## src/rtl/FetchUnitTypes.sv

```systemverilog
// Fetch-unit shared types: PHT index/counter paths, update-queue entry,
// queue sizing, starvation limit and the 2-bit saturating counter step.
package FetchUnitTypes;

  localparam int PHT_ENTRY_NUM_BIT_WIDTH = 10;

  typedef logic [PHT_ENTRY_NUM_BIT_WIDTH-1:0] PHT_IndexPath;
  typedef logic [1:0] PHT_EntryPath;

  typedef struct packed {
    PHT_IndexPath index;
    PHT_EntryPath value;
  } PhtUpdateEntry;

  localparam int PHT_UPDATE_QUEUE_SIZE = 32;
  localparam int PHT_UPDATE_QUEUE_PTR_W =
    $clog2(PHT_UPDATE_QUEUE_SIZE);

  typedef logic [PHT_UPDATE_QUEUE_PTR_W-1:0]
    PhtUpdateQueuePointerPath;

  localparam int PHT_MAX_WAIT = 8;

  function automatic PHT_EntryPath PhtSatUpdate(
    input PHT_EntryPath prev,
    input logic         taken
  );
    PHT_EntryPath r;
    r = prev;
    unique case (1'b1)
      taken && (prev != 2'd3):  r = prev + 2'd1;
      !taken && (prev != 2'd0): r = prev - 2'd1;
      default:                  r = prev;
    endcase
    return r;
  endfunction

endpackage

```

## src/rtl/pht_update_queue.sv

```systemverilog
// Multi-enqueue / single-dequeue circular FIFO of PHT update entries.
// Ports: enqValid_i/enqData_i lanes, deq_i pop, head_o, count_o occupancy.
module pht_update_queue
  import FetchUnitTypes::*;
#(
  parameter int SIZE  = PHT_UPDATE_QUEUE_SIZE,
  parameter int LANES = 2
) (
  input  logic                   clk,
  input  logic                   rst,
  input  logic [LANES-1:0]       enqValid_i,
  input  PhtUpdateEntry          enqData_i [LANES],
  input  logic                   deq_i,
  output PhtUpdateEntry          head_o,
  output logic [$clog2(SIZE):0]  count_o
);

  localparam int PW = $clog2(SIZE);
  localparam int CW = PW + 1;

  PhtUpdateEntry mem_q [SIZE];

  logic [PW-1:0] head_q, head_d;
  logic [PW-1:0] tail_q, tail_d;
  logic [CW-1:0] count_q, count_d;
  logic [PW-1:0] slot [LANES];
  logic [CW-1:0] nEnq;

  // Lanes are packed in lane order: each valid lane lands at
  // tail plus the number of valid lanes below it.
  always_comb begin
    nEnq = '0;
    for (int l = 0; l < LANES; l++) begin
      slot[l] = tail_q + PW'(nEnq);
      if (enqValid_i[l]) nEnq = nEnq + CW'(1);
    end
    head_d  = deq_i ? head_q + PW'(1) : head_q;
    tail_d  = tail_q + PW'(nEnq);
    count_d = count_q + nEnq - {{(CW-1){1'b0}}, deq_i};
  end

  always_ff @(posedge clk) begin
    for (int l = 0; l < LANES; l++) begin
      if (enqValid_i[l]) mem_q[slot[l]] <= enqData_i[l];
    end
  end

  always_ff @(posedge clk) begin
    if (rst) begin
      head_q  <= '0;
      tail_q  <= '0;
      count_q <= '0;
    end else begin
      head_q  <= head_d;
      tail_q  <= tail_d;
      count_q <= count_d;
    end
  end

  assign head_o  = mem_q[head_q];
  assign count_o = count_q;

endmodule

```

## src/rtl/pht_update_scheduler.sv

```systemverilog
// PHT update scheduler: queues committed branch outcomes and arbitrates
// the single-port PHT between fetch reads and update writes.
// Ports: upd* commit lanes, full/count, rdReq/rdGrant, phtWE/WA/WV.
module pht_update_scheduler
  import FetchUnitTypes::*;
#(
  parameter int QUEUE_SIZE   = PHT_UPDATE_QUEUE_SIZE,
  parameter int UPDATE_WIDTH = 2,
  parameter int INDEX_WIDTH  = PHT_ENTRY_NUM_BIT_WIDTH,
  parameter int MAX_WAIT     = PHT_MAX_WAIT
) (
  input  logic                                    clk,
  input  logic                                    rst,
  input  logic [UPDATE_WIDTH-1:0]                 updValid,
  input  logic [UPDATE_WIDTH-1:0][INDEX_WIDTH-1:0] updIndex,
  input  logic [UPDATE_WIDTH-1:0]                 updTaken,
  input  logic [UPDATE_WIDTH-1:0][1:0]            updPrev,
  output logic                                    full,
  output logic [$clog2(QUEUE_SIZE):0]             count,
  input  logic                                    rdReq,
  output logic                                    rdGrant,
  output logic                                    phtWE,
  output logic [INDEX_WIDTH-1:0]                  phtWA,
  output logic [1:0]                              phtWV
);

  localparam int CW = $clog2(QUEUE_SIZE) + 1;
  localparam int WW = $clog2(MAX_WAIT + 1);
  localparam logic [CW-1:0] FULL_THR =
    CW'(QUEUE_SIZE - UPDATE_WIDTH);
  localparam logic [WW-1:0] WAIT_SAT = WW'(MAX_WAIT);

  PhtUpdateEntry           enqData [UPDATE_WIDTH];
  PhtUpdateEntry           head;
  logic [UPDATE_WIDTH-1:0] enqValid;
  logic [WW-1:0]           waitCnt_q, waitCnt_d;
  logic                    empty;
  logic                    forceWr;

  // Only the post-update counter value is kept; prev/taken are
  // consumed here at enqueue.
  always_comb begin
    for (int l = 0; l < UPDATE_WIDTH; l++) begin
      enqData[l].index = PHT_IndexPath'(updIndex[l]);
      enqData[l].value = PhtSatUpdate(updPrev[l], updTaken[l]);
    end
  end

  assign full     = count > FULL_THR;
  assign enqValid = full ? '0 : updValid;

  pht_update_queue #(
    .SIZE  (QUEUE_SIZE),
    .LANES (UPDATE_WIDTH)
  ) u_queue (
    .clk        (clk),
    .rst        (rst),
    .enqValid_i (enqValid),
    .enqData_i  (enqData),
    .deq_i      (phtWE),
    .head_o     (head),
    .count_o    (count)
  );

  // Fetch owns the port unless the head has waited MAX_WAIT cycles.
  assign empty   = count == '0;
  assign forceWr = !empty && (waitCnt_q == WAIT_SAT);
  assign phtWE   = !empty && (!rdReq || forceWr);
  assign rdGrant = rdReq && !forceWr;
  assign phtWA   = INDEX_WIDTH'(head.index);
  assign phtWV   = head.value;

  always_comb begin
    waitCnt_d = waitCnt_q;
    unique case (1'b1)
      phtWE || empty:
        waitCnt_d = '0;
      !empty && rdReq && !forceWr:
        waitCnt_d = waitCnt_q + WW'(1);
      default:
        waitCnt_d = waitCnt_q;
    endcase
  end

  always_ff @(posedge clk) begin
    if (rst) waitCnt_q <= '0;
    else     waitCnt_q <= waitCnt_d;
  end

  // Commit must honour full; anything offered while full is lost.
  a_no_enq_when_full: assert property (
    @(posedge clk) disable iff (rst) !(full && (|updValid))
  );

endmodule

```

## config.mk

```make
export PLATFORM = ihp-sg13g2
export DESIGN_NAME = pht_update_scheduler
export DESIGN_NICKNAME = d
export VERILOG_FILES = /design/src/rtl/FetchUnitTypes.sv /design/src/rtl/pht_update_queue.sv /design/src/rtl/pht_update_scheduler.sv
export SDC_FILE = /design/constraint.sdc
export NUM_CORES = 1
export LEC_CHECK = 0
export BUFFER_PORTS_ARGS = -buffer_cell sg13g2_buf_2
export CAP_MARGIN = 15
export CORE_MARGIN = 24
export CORE_UTILIZATION = 25
export CTS_CLUSTER_DIAMETER = 50
export DETAILED_ROUTE_END_ITERATION = 8
export SLEW_MARGIN = 25
export SYNTH_ARGS = -nofsm -noshare
export SYNTH_HDL_FRONTEND = slang
export SYNTH_SLANG_ARGS = --single-unit
```

## constraint.sdc

```tcl
create_clock -name clk -period 1.5 [get_ports clk]
set_input_delay 0.225 -clock clk [delete_from_list [all_inputs] [get_ports clk]]
set_output_delay 0.225 -clock clk [all_outputs]
set_load 0.02 [all_outputs]
```

---- Word-level counts from Yosys, hierarchy flattened ----
Memories as Yosys holds them, arrays and structs flattened. A register that Yosys moved wholly into a read port is not among the register bits.
Index checks and enable logic that the tools add are counted.
storage, ports and cells
  register bits ........................... 20
  latch bits .............................. 0
  bits in writable memories ............... 384
  bits in read-only memories .............. 0
  memories kept ........................... 1
operators by class
  $add $sub $neg .......................... 11
  multiply operators ...................... 0
  divide/modulo/power cells ............... 0
  order comparisons ....................... 1
  eq/ne operators ......................... 3
  shift-type cells ........................ 0
  multiplexer cells ....................... 12
  bitwise operators ....................... 0
  reduce and logical (&&, ||, !) cells .... 20
memory list
  memory         depth  width  rd ports  clocked after Yosys merged registers in  write ports  line                    source
  u_queue.mem_q  32     12     1         1                                        2            pht_update_queue.sv:21  PhtUpdateEntry mem_q [SIZE];
operator list
  kind                                                           number
  2-to-1 mux 5 bit                                               2
  logical AND 1 bit                                              9
  case mux 2 bit (2 select lines)                                2
  case mux 4 bit (2 select lines)                                1
  adder 6 bit                                                    1
  greater-than comparator 6 x 5 -> 1 bit, second input constant  1
  zero test 6 bit                                                1
  2-to-1 mux 6 bit                                               1
  nonzero test 2 bit                                             3
  subtractor 6 x 1 -> 6 bit                                      1
  adder 5 x 1 -> 5 bit                                           1
  adder 5 x 1 -> 5 bit, second input constant                    1
  adder 5 bit                                                    1
  zero test 1 bit                                                5
  2-to-1 mux 1 bit                                               5
  adder 2 x 1 -> 2 bit, second input constant                    2
  adder 4 x 1 -> 4 bit, second input constant                    1
  equality test 4 bit, second input constant                     1
  inequality test 2 bit, second input constant                   2
  subtractor 2 x 1 -> 2 bit, second input constant               2
  adder 1 x 1 -> 2 bit, second input constant                    1
  logical OR 1 bit                                               2
  2-to-1 mux 2 bit                                               1

---- Logic depth before layout (Yosys ltp) ----
Gate-level depths: netlist (run 1).
  depth in word-level cells ............... 7
  gate-level depth with buffers ........... 13
  depth with buffers taken out ............ 7

---- Cells and area by module ----
A second synthesis (run 1) with hierarchy kept.
unflattened totals
  cell total of the unflattened synthesis .. 2407
  area, all modules ....................... 41703.8 µm²
modules (own cells, without submodules)
  module                times used  cells an instance  area an instance (µm²)  sequential area each (µm²)
  pht_update_queue      1           2364               41137.8                 19840.5
  pht_update_scheduler  1           43                 566.1                   196.0

---- Worst setup path after synthesis (run 1) ----
Ideal clock, no wire load.
  path kind ............................... register to output
  start point ............................. reg with a tool-made name
  end point ............................... out phtWA[9]
  data arrival time ....................... 1301 ps
  setup slack ............................. -26 ps
  cell stages (with the launch flop) ...... 7
  cell sequence ........................... dfrbpq_1 -> buf_1 -> buf_2 -> buf_2 -> mux4_1 -> mux4_1 -> mux2_1
RTL lines
  item           line                        source
  end, declared  pht_update_scheduler.sv:23  output logic [INDEX_WIDTH-1:0] phtWA,

==> run_results.csv, run 1 <==
group,metric,value,unit
pwr,switching_share,21.4,%
cells_and_area,diodes,0,
cells_and_area,finalNonFillerCells,3144,
detailed_routing,drt_pass1_iterations,5,
logic_synthesis,yosys_most_used_dff,"dfrbpq_1",
logic_synthesis,synth-simple-area-share,8.27,%
logic_synthesis,synth_area_leaders,"dfrbpq_1, mux4_1, a22oi_1",
setup_path,worstRegToRegCells,10,
global_routing,grt_pass1_vias,19235,
setup_path,arrival,1.64,ns
detailed_routing,drc,0,
die,die-area,0.207,mm^2
setup_path,required,1.27,ns
clock_tree,root_buffer,"buf_16",
setup_path,r2r-start,"u_queue.count_o[2]",
pwr,p_per_area,718,mW/mm^2
setup_path,r2r_slack,-0.04,ns
place,globalplace.congestion,0.478,
die,core_area,0.163,mm^2
logic_synthesis,syn-cell-area,0.0413,mm^2
setup_path,cp-start-kind,"flip-flop",
pwr,power_frac_seq,43.9,%
cells_and_area,post-route-util,33.7,%
place,port_buffers,51,
die,rows,106,
setup_path,timing.rr.end,"u_queue.mem_q[8][1]",
die,io_pins,52,
logic_synthesis,yosysWarningCount,1,
min_path,hold_class,"in -> reg",
detailed_routing,drt_iter0_drc,1112,
global_routing,antenna_found_initial,0,
clock_tree,cts_max_level,4,
detailed_routing,num_vias,19547,
pwr,switching_power,8410,uW
detailed_routing,antenna_left,0,
pwr,pwr-share-clk,37.3,%
clock_tree,cts_tree,"built",
sta,period_share,124,%
global_routing,grt.overflow.total,0,
logic_synthesis,synthMuxAreaShare,11.5,%
logic_synthesis,synth_common_cells,"dfrbpq_1, o21ai_1, a22oi_1",
sta,drv_fanout,1,
global_routing,grt_max_degree,17,
logic_synthesis,synthCells,2299,
min_path,min_to,"u_queue.mem_q[17][5]",
sta,slew_headroom,87.9,%
cells_and_area,multi_input_area,0.0168,mm^2
pwr,ir_drop,20.8,mV
setup_path,crit_type,"reg -> out",
sta,fin_ws,-0.362,ns
die,taps,0,
job,cap_violations,0,
sta,hold_viol,0,
outcome,violations,"fanout limit, setup timing",
global_routing,grtUsageTotal,6.30,%
die,fp.dieW,455,um
logic_synthesis,synth_top_area_share,48.5,%
cells_and_area,seqCellArea,0.0200,mm^2
cells_and_area,layout.nets,3120,
logic_synthesis,synth.avg_cell_area,18.0,um^2
logic_synthesis,synth_xor_xnor_area_share,0.597,%
min_path,min_from,"updIndex[3]",
logic_synthesis,synth.most_common_cell,"dfrbpq_1",
cells_and_area,n_fill_cell,10241,
sta,max_freq,537,MHz
die,fp.dieH,455,um
die,initial_core_util,25.4,%
sta,skew,0.0128,ns
sta,slew_viol_final,0,
logic_synthesis,yosysTopAreaCell,"dfrbpq_1",
sta,finalSetupViolCount,95,
detailed_routing,wl_per_cell,33.3,um
pwr,power.share.combinational,18.8,%
detailed_routing,wirelength,105000,um
clock_tree,cts_buffer_depth,3,
pwr,p_leak,7.19,uW
place,place_inst,2916,
cells_and_area,syn_to_final_growth,32.6,%
logic_synthesis,yosysSeqAreaShare,48.5,%
cells_and_area,drive_gt1_share,20.2,%
clock_tree,cts_sinks,409,
place,pre_cts_ws,-0.390,ns
outcome,status,"complete, but fails checks",
logic_synthesis,synth-compound-area-share,19.8,%
place,place_hpwl,82700,um
logic_synthesis,yosys_register_bits,409,
logic_synthesis,yosysUniqueCellTypes,40,
clock_tree,path_clk_slew,0.02,ns
clock_tree,cts_buffers,91,
setup_path,cp_max_fo,7,
sta,fin_crit,1.86,ns
clock_tree,insertion_delay,0.34,ns
pwr,p_int,30900,uW
setup_path,critPathCaptureType,"output pin",
sta,worst_slew_pin_slew,0.304,ns
sta,rsz0062_at_grt,"true",
detailed_routing,avgViaCountPerCell,6.22,
global_routing,grt_pass1_wl,149000,um
logic_synthesis,synth_comb_area_leader,"compound AO/OA/AOI/OAI gates",
sta,final.setup.tns,-5.34,ns
min_path,hold_depth,3,
[registers in the layout, indices dropped and copies added, names as in the netlist, named ones only]
name / cells
u_queue.count_o: 6
waitCnt_q: 4
u_queue.tail_q: 5
u_queue.head_q: 5
u_queue.mem_q: 384
[metrics by stage]
step | hold slack (ns) | power, uW | instance area (um^2)
after global routing | 0.102 | 40500 | 54800
after floorplan | 0.260 | 21400 | 44300
after global placement | 0.274 | 23600 | 47000
after detailed placement | 0.277 | 23700 | 47000
after CTS | 0.0732 | 38900 | 52900
final | 0.151 | 39300 | 54800
[worst max-delay path by stage]
stage               end  cells past startpoint
2_1_floorplan  phtWA[9]                      5
3_3_place_gp   phtWA[6]                      9
3_5_place_dp   phtWV[1]                      7
4_1_cts        phtWA[6]                      9
5_1_grt        phtWA[6]                      9
6_report       phtWV[1]                      7
[critical path, stage by stage (launching register included)]
cell and delay [ns]:
dfrbpq_2 0.22, buf_16 0.10, buf_8 0.08, buf_16 0.08, mux4_1 0.25, mux4_1 0.27
mux2_2 0.19, buf_8 0.09
[power groups by stage]
stage / clock, uW / sequential [uW] / combinational, uW
floorplan: 0 / 17000 / 4360
global placement: 0 / 17300 / 6270
detailed placement: 0 / 17300 / 6360
CTS: 14700 / 17200 / 6950
global route: 15200 / 17400 / 7940
finish: 14700 / 17300 / 7410
[what timing repair did]
item / CTS / global route
pin swaps: 14 / 161
endpoints found under the hold margin: 1 / 0
gates resized for setup: 70 / 193
endpoints found under the setup margin: 173 / 377
setup buffers: 26 / 63
hold buffers: 1 / 0
[cell families after synthesis]
| logic type | Yosys count |
|---|---|
| XOR/XNOR | 17 |
| AO/OA/AOI/OAI | 792 |
| buffers and inverters | 548 |
| multiplexers | 133 |
| flip-flops | 409 |
| other | 1 |
| AND/OR/NAND/NOR | 399 |
[layer usage]
metal / wire (um) / global-route usage (%) / vias up
Metal1: - / - / 9768
Metal5: 152 / 0 / -
Metal4: 4210 / 0.102 / 24
Metal2: 53100 / 15.0 / 9150
Metal3: 47300 / 10.5 / 605
[cells in the final DEF (no fill, tap or decap), drive strengths merged, types with 7 or more instances in the layout]
master	count
buf	710
nand2b	12
nor3	9
mux4	118
and2	18
or2	14
nand2	221
dfrbpq	409
a21o	81
nor2	69
o21ai	355
xnor2	10
xor2	7
tiehi	409
mux2	15
nor4	12
and3	7
nand3	14
a21oi	38
a22oi	316
inv	274
[final cells by class]
cell class,count,area share (%)
sequential,409,36.6
clock buffer,109,8.75
timing repair buffer,602,15.7
tie,409,5.42
clock inverter,39,0.546
multi-input combinational,1341,30.7
inverter,235,2.36
No activity file was read; power rests on OpenSTA's default activity.
==> run 2, diff against run 1 <==
--- a/config.mk
+++ b/config.mk
@@ -11,6 +11,7 @@
 export CORE_UTILIZATION = 25
 export CTS_CLUSTER_DIAMETER = 50
 export DETAILED_ROUTE_END_ITERATION = 8
+export SETUP_SLACK_MARGIN = 0.4
 export SLEW_MARGIN = 25
 export SYNTH_ARGS = -nofsm -noshare
 export SYNTH_HDL_FRONTEND = slang
==> run_results.csv, run 2 (synthesis results as in run 1) <==
group,metric,value,unit
sta,rsz0062_at_grt,"true",
die,fp.dieW,455,um
detailed_routing,dr_wl_metal4,5140,um
cells_and_area,largest_reg_flops,384,
sta,worst_slew_pin_slew,0.346,ns
detailed_routing,wl_metal2,51600,um
clock_tree,cts_buffers,84,
sta,skew,0.0104,ns
die,core_area,0.163,mm^2
detailed_routing,wl_metal3,52800,um
sta,max_freq,537,MHz
place,place_hpwl,84200,um
global_routing,grt_pass1_wl,157000,um
outcome,status,"complete, but fails checks",
setup_path,critPathCaptureType,"output pin",
die,die-area,0.207,mm^2
global_routing,grtUsageTotal,6.62,%
global_routing,antenna_found_initial,0,
cells_and_area,diodes,0,
die,taps,0,
sta,period_share,124,%
sta,hold_viol,0,
clock_tree,cts_tree,"built",
sta,fin_crit,1.86,ns
sta,slew_viol_final,0,
clock_tree,insertion_delay,0.34,ns
sta,fin_ws,-0.364,ns
global_routing,grt.overflow.total,0,
min_path,hold_class,"in -> reg",
setup_path,crit_type,"reg -> out",
detailed_routing,antenna_left,0,
detailed_routing,wirelength,110000,um
detailed_routing,drt_iter0_drc,1393,
sta,drv_fanout,1,
setup_path,arrival,1.64,ns
pwr,ir_drop,35.0,mV
place,globalplace.congestion,0.485,
setup_path,r2r_slack,-0.07,ns
setup_path,cp-start-kind,"flip-flop",
die,io_pins,52,
pwr,p_leak,7.12,uW
cells_and_area,layout.nets,3201,
pwr,p_per_area,693,mW/mm^2
sta,finalSetupViolCount,73,
clock_tree,cts_sinks,409,
detailed_routing,avgViaCountPerCell,6.26,
die,rows,106,
detailed_routing,drt_pass1_iterations,5,
clock_tree,path_clk_slew,0.02,ns
cells_and_area,layout_commonest_cell,"tiehi",
sta,final.setup.tns,-5.74,ns
detailed_routing,num_vias,20174,
global_routing,grt_max_degree,17,
cells_and_area,syn_to_final_growth,38.5,%
clock_tree,cts_max_level,4,
job,cap_violations,0,
cells_and_area,final_cell_mix,"tiehi, dfrbpq_1, o21ai_1",
die,initial_core_util,25.4,%
clock_tree,cts_buffer_depth,3,
setup_path,cp_max_fo,8,
detailed_routing,wl_per_cell,34.0,um
sta,slew_headroom,86.2,%
pwr,finalPower,39700,uW
setup_path,required,1.27,ns
place,dpl_cell_area,0.0473,mm^2
clock_tree,root_buffer,"buf_16",
global_routing,grt_pass1_vias,20092,
cells_and_area,stdcell_area,0.0572,mm^2
die,fp.dieH,455,um
cells_and_area,drive_gt1_share,24.4,%
detailed_routing,drc,0,
outcome,violations,"fanout limit, setup timing",
place,port_buffers,51,
[run 2: power breakdown]
part | internal (uW) | total (uW) | switching, uW
sequential | 16600 | 17200 | 648
combinational | 4280 | 7910 | 3630
clock | 10200 | 14500 | 4270
total | 31100 | 39700 | 8550
[run 2: critical path, cell delays in order, from the launching register on]
cell,delay [ns]
dfrbpq_1,0.18
buf_8,0.11
buf_8,0.12
buf_4,0.14
mux4_1,0.25
mux4_1,0.19
mux2_2,0.19
buf_8,0.11
[run 2: area by class of cell]
cell class / instances / area (um^2)
clock buffers: 108 / 4770
tie cells: 409 / 2970
repair buffers: 690 / 10700
inverters: 235 / 1300
multi-input cells: 1341 / 17200
flip-flops and latches: 409 / 20000
clock inverters: 30 / 223
fillers: 10022 / 105000
[run 2: routing by layer]
| metal | global-route usage [%] | share of wire, % | vias up |
|---|---|---|---|
| Metal5 | 0 | 0.074 | - |
| Metal4 | 0.142 | 4.7 | 8 |
| Metal3 | 11.9 | 48 | 738 |
| Metal2 | 14.7 | 47 | 9481 |
| Metal1 | - | - | 9947 |
[run 2: timing repair]
action,CTS,global route
pin swaps,167,117
hold buffers,0,1
endpoints found under the hold margin,0,1
setup buffers,118,78
endpoints found under the setup margin,425,428
gates resized for setup,232,142
[run 2: stage by stage]
step,setup slack (ns),utilization [%],hold WS (ns),std cells
5_1_grt,-0.530,35.2,0.0432,3222
3_5_place_dp,-0.146,29.1,0.281,2887
4_1_cts,-0.423,34.0,0.0235,3143
2_1_floorplan,0.0807,-,0.266,2707
6_report,-0.364,35.2,0.148,3222
3_3_place_gp,-0.165,29.1,0.279,2887
[run 2: path summary, 6_finish.rpt]
check                       startpoint                   end  cells past startpoint
setup / recovery             flip-flop              phtWA[4]                      7
hold / removal            updIndex[12]   u_queue.mem_q[3][4]                      3
setup reg to reg    u_queue.count_o[3]  u_queue.mem_q[28][2]                     12
hold reg to reg   u_queue.mem_q[15][9]  u_queue.mem_q[15][9]                      2
==> run 3, diff against run 2 <==
--- a/config.mk
+++ b/config.mk
@@ -9,6 +9,7 @@
 export CAP_MARGIN = 15
 export CORE_MARGIN = 24
 export CORE_UTILIZATION = 25
+export CTS_BUF_LIST = sg13g2_buf_8
 export CTS_CLUSTER_DIAMETER = 50
 export DETAILED_ROUTE_END_ITERATION = 8
 export SETUP_SLACK_MARGIN = 0.4
==> run_results.csv, run 3 (synthesis results as in run 1) <==
group,metric,value,unit
outcome,status,"complete, but fails checks",
outcome,violations,"fanout limit, setup timing",
place,place_hpwl,84200,um
setup_path,crit_chain,"buf_8 -> buf_16 -> buf_8 -> buf_2 -> mux4_1 -> mux4_1 -> nand2_1 -> o21ai_1 -> buf_2",
pwr,p_int,26000,uW
detailed_routing,wl_per_cell,33.9,um
sta,hold_viol,0,
cells_and_area,layout.nets,3170,
sta,slew_headroom,86.7,%
sta,fin_ws,-0.425,ns
setup_path,cp-start-kind,"flip-flop",
job,cap_violations,0,
detailed_routing,wirelength,108000,um
cells_and_area,n_fill_cell,10291,
die,core_area,0.163,mm^2
cells_and_area,drive_gt1_share,24.1,%
die,initial_core_util,25.4,%
cells_and_area,layout_commonest_cell,"tiehi",
min_path,min_from,"updIndex[12]",
sta,fin_hold_ws,0.115,ns
setup_path,slowest_stage,"dfrbpq_2",
setup_path,worstRegToRegCells,10,
place,port_buffers,51,
pwr,p_leak,7.20,uW
detailed_routing,drc,0,
setup_path,r2r_slack,-0.06,ns
clock_tree,cts_max_level,4,
die,taps,0,
global_routing,grtUsageTotal,6.54,%
detailed_routing,wl_metal3,52400,um
pwr,pwr-share-clk,25.6,%
clock_tree,cts_buffer_depth,3,
clock_tree,insertion_delay,0.38,ns
die,rows,106,
setup_path,crit_buf_inv,5,
sta,fin_crit,1.92,ns
setup_path,critPathTopFamily,"buffers and inverters",
cells_and_area,post-route-util,33.4,%
sta,finalSetupViolCount,53,
pwr,power_frac_seq,51.1,%
pwr,ir_drop,12.4,mV
clock_tree,path_clk_slew,0.03,ns
pwr,power.share.combinational,23.3,%
detailed_routing,avgViaCountPerCell,6.26,
place,globalplace.congestion,0.485,
min_path,hold_class,"in -> reg",
cells_and_area,finalNonFillerCells,3192,
sta,worst_slew_pin_slew,0.333,ns
sta,period_share,128,%
clock_tree,cts_buffers,84,
sta,max_freq,519,MHz
clock_tree,cts_sinks,409,
cells_and_area,syn_to_final_growth,31.6,%
setup_path,cpPeakStageDelay,0.22,ns
place,place_inst,2887,
detailed_routing,wl_metal2,50300,um
min_path,min_to,"u_queue.mem_q[3][4]",
detailed_routing,antenna_left,0,
setup_path,cp_max_fo,8,
setup_path,required,1.27,ns
sta,rsz0062_at_grt,"true",
clock_tree,root_buffer,"buf_8",
global_routing,grt_pass1_wl,155000,um
setup_path,arrival,1.70,ns
detailed_routing,drt_iter0_drc,1357,
pwr,finalPower,33600,uW
cells_and_area,final_cell_mix,"tiehi, dfrbpq_1, o21ai_1",
clock_tree,cts_tree,"built",
setup_path,r2r-start,"u_queue.count_o[2]",
pwr,switching_power,7650,uW
die,io_pins,52,
global_routing,grt_pass1_vias,19876,
setup_path,critPathCaptureType,"output pin",
pwr,p_per_area,619,mW/mm^2
sta,drv_fanout,1,
sta,slew_viol_final,0,
setup_path,timing.rr.end,"u_queue.count_o[4]",
die,fp.dieW,455,um
detailed_routing,dr_wl_metal4,5480,um
pwr,switching_share,22.7,%
setup_path,crit_type,"reg -> out",
global_routing,grt_max_degree,17,
global_routing,antenna_found_initial,0,
sta,skew,0.0158,ns
detailed_routing,num_vias,19977,
global_routing,grt.overflow.total,0,
cells_and_area,largest_reg_flops,384,
die,die-area,0.207,mm^2
detailed_routing,drt_pass1_iterations,5,
min_path,hold_depth,3,
die,fp.dieH,455,um
## run 3: power groups by stage
stage / combinational [uW] / sequential, uW / clock [uW]
after global placement: 6480 / 17300 / 0
after CTS: 7260 / 17200 / 8640
after global routing: 8400 / 17300 / 9100
final: 7840 / 17200 / 8610
after detailed placement: 6520 / 17300 / 0
after floorplan: 4790 / 17100 / 0
## run 3: stage by stage
stage	area, um^2	TNS (ns)	setup WS [ns]
CTS	52600	-6.07	-0.503
global placement	47300	-2.91	-0.165
finish	54400	-5.15	-0.425
floorplan	45800	0	0.0807
global route	54400	-23.02	-0.602
detailed placement	47300	-4.71	-0.146
## run 3: worst register-to-register path: cells and delay by family, from the launching register on
family / cells / stage delay [ns]
simple gates: 6 / 0.86
buf+inv: 4 / 0.39
flops: 1 / 0.19
## run 3: final cells by class
class / instances / area, um^2 / area share [%]
flip-flops and latches: 409 / 20100 / 36.9
multi-input cells: 1341 / 17200 / 31.6
repair buffers: 659 / 10100 / 18.6
tie cells: 409 / 2970 / 5.46
clock buffers: 103 / 2430 / 4.47
inverters: 235 / 1310 / 2.41
clock inverters: 35 / 285 / 0.524
diodes: 1 / 5.44 / 0.0100
## run 3: worst max path at each step
stage | end | cells after the start
after floorplan | u_queue.count_o[4] | 11
after global placement | phtWA[6] | 9
after detailed placement | phtWA[6] | 9
after CTS | phtWA[7] | 7
after global routing | phtWA[6] | 9
final | phtWA[6] | 9
## run 3: what timing repair did
item                                    4_1_cts  5_1_grt
endpoints found under the setup margin      427      429
pin swaps                                   157       96
endpoints found under the hold margin         1        0
setup buffers                                89       76
hold buffers                                  1        0
resized for setup                           208      147
## run 3: per-layer routing
layer	share of wire (%)	global-route usage, %
Metal4	5.1	0.188
Metal5	0.072	0
Metal2	46	14.5
Metal3	48	11.7
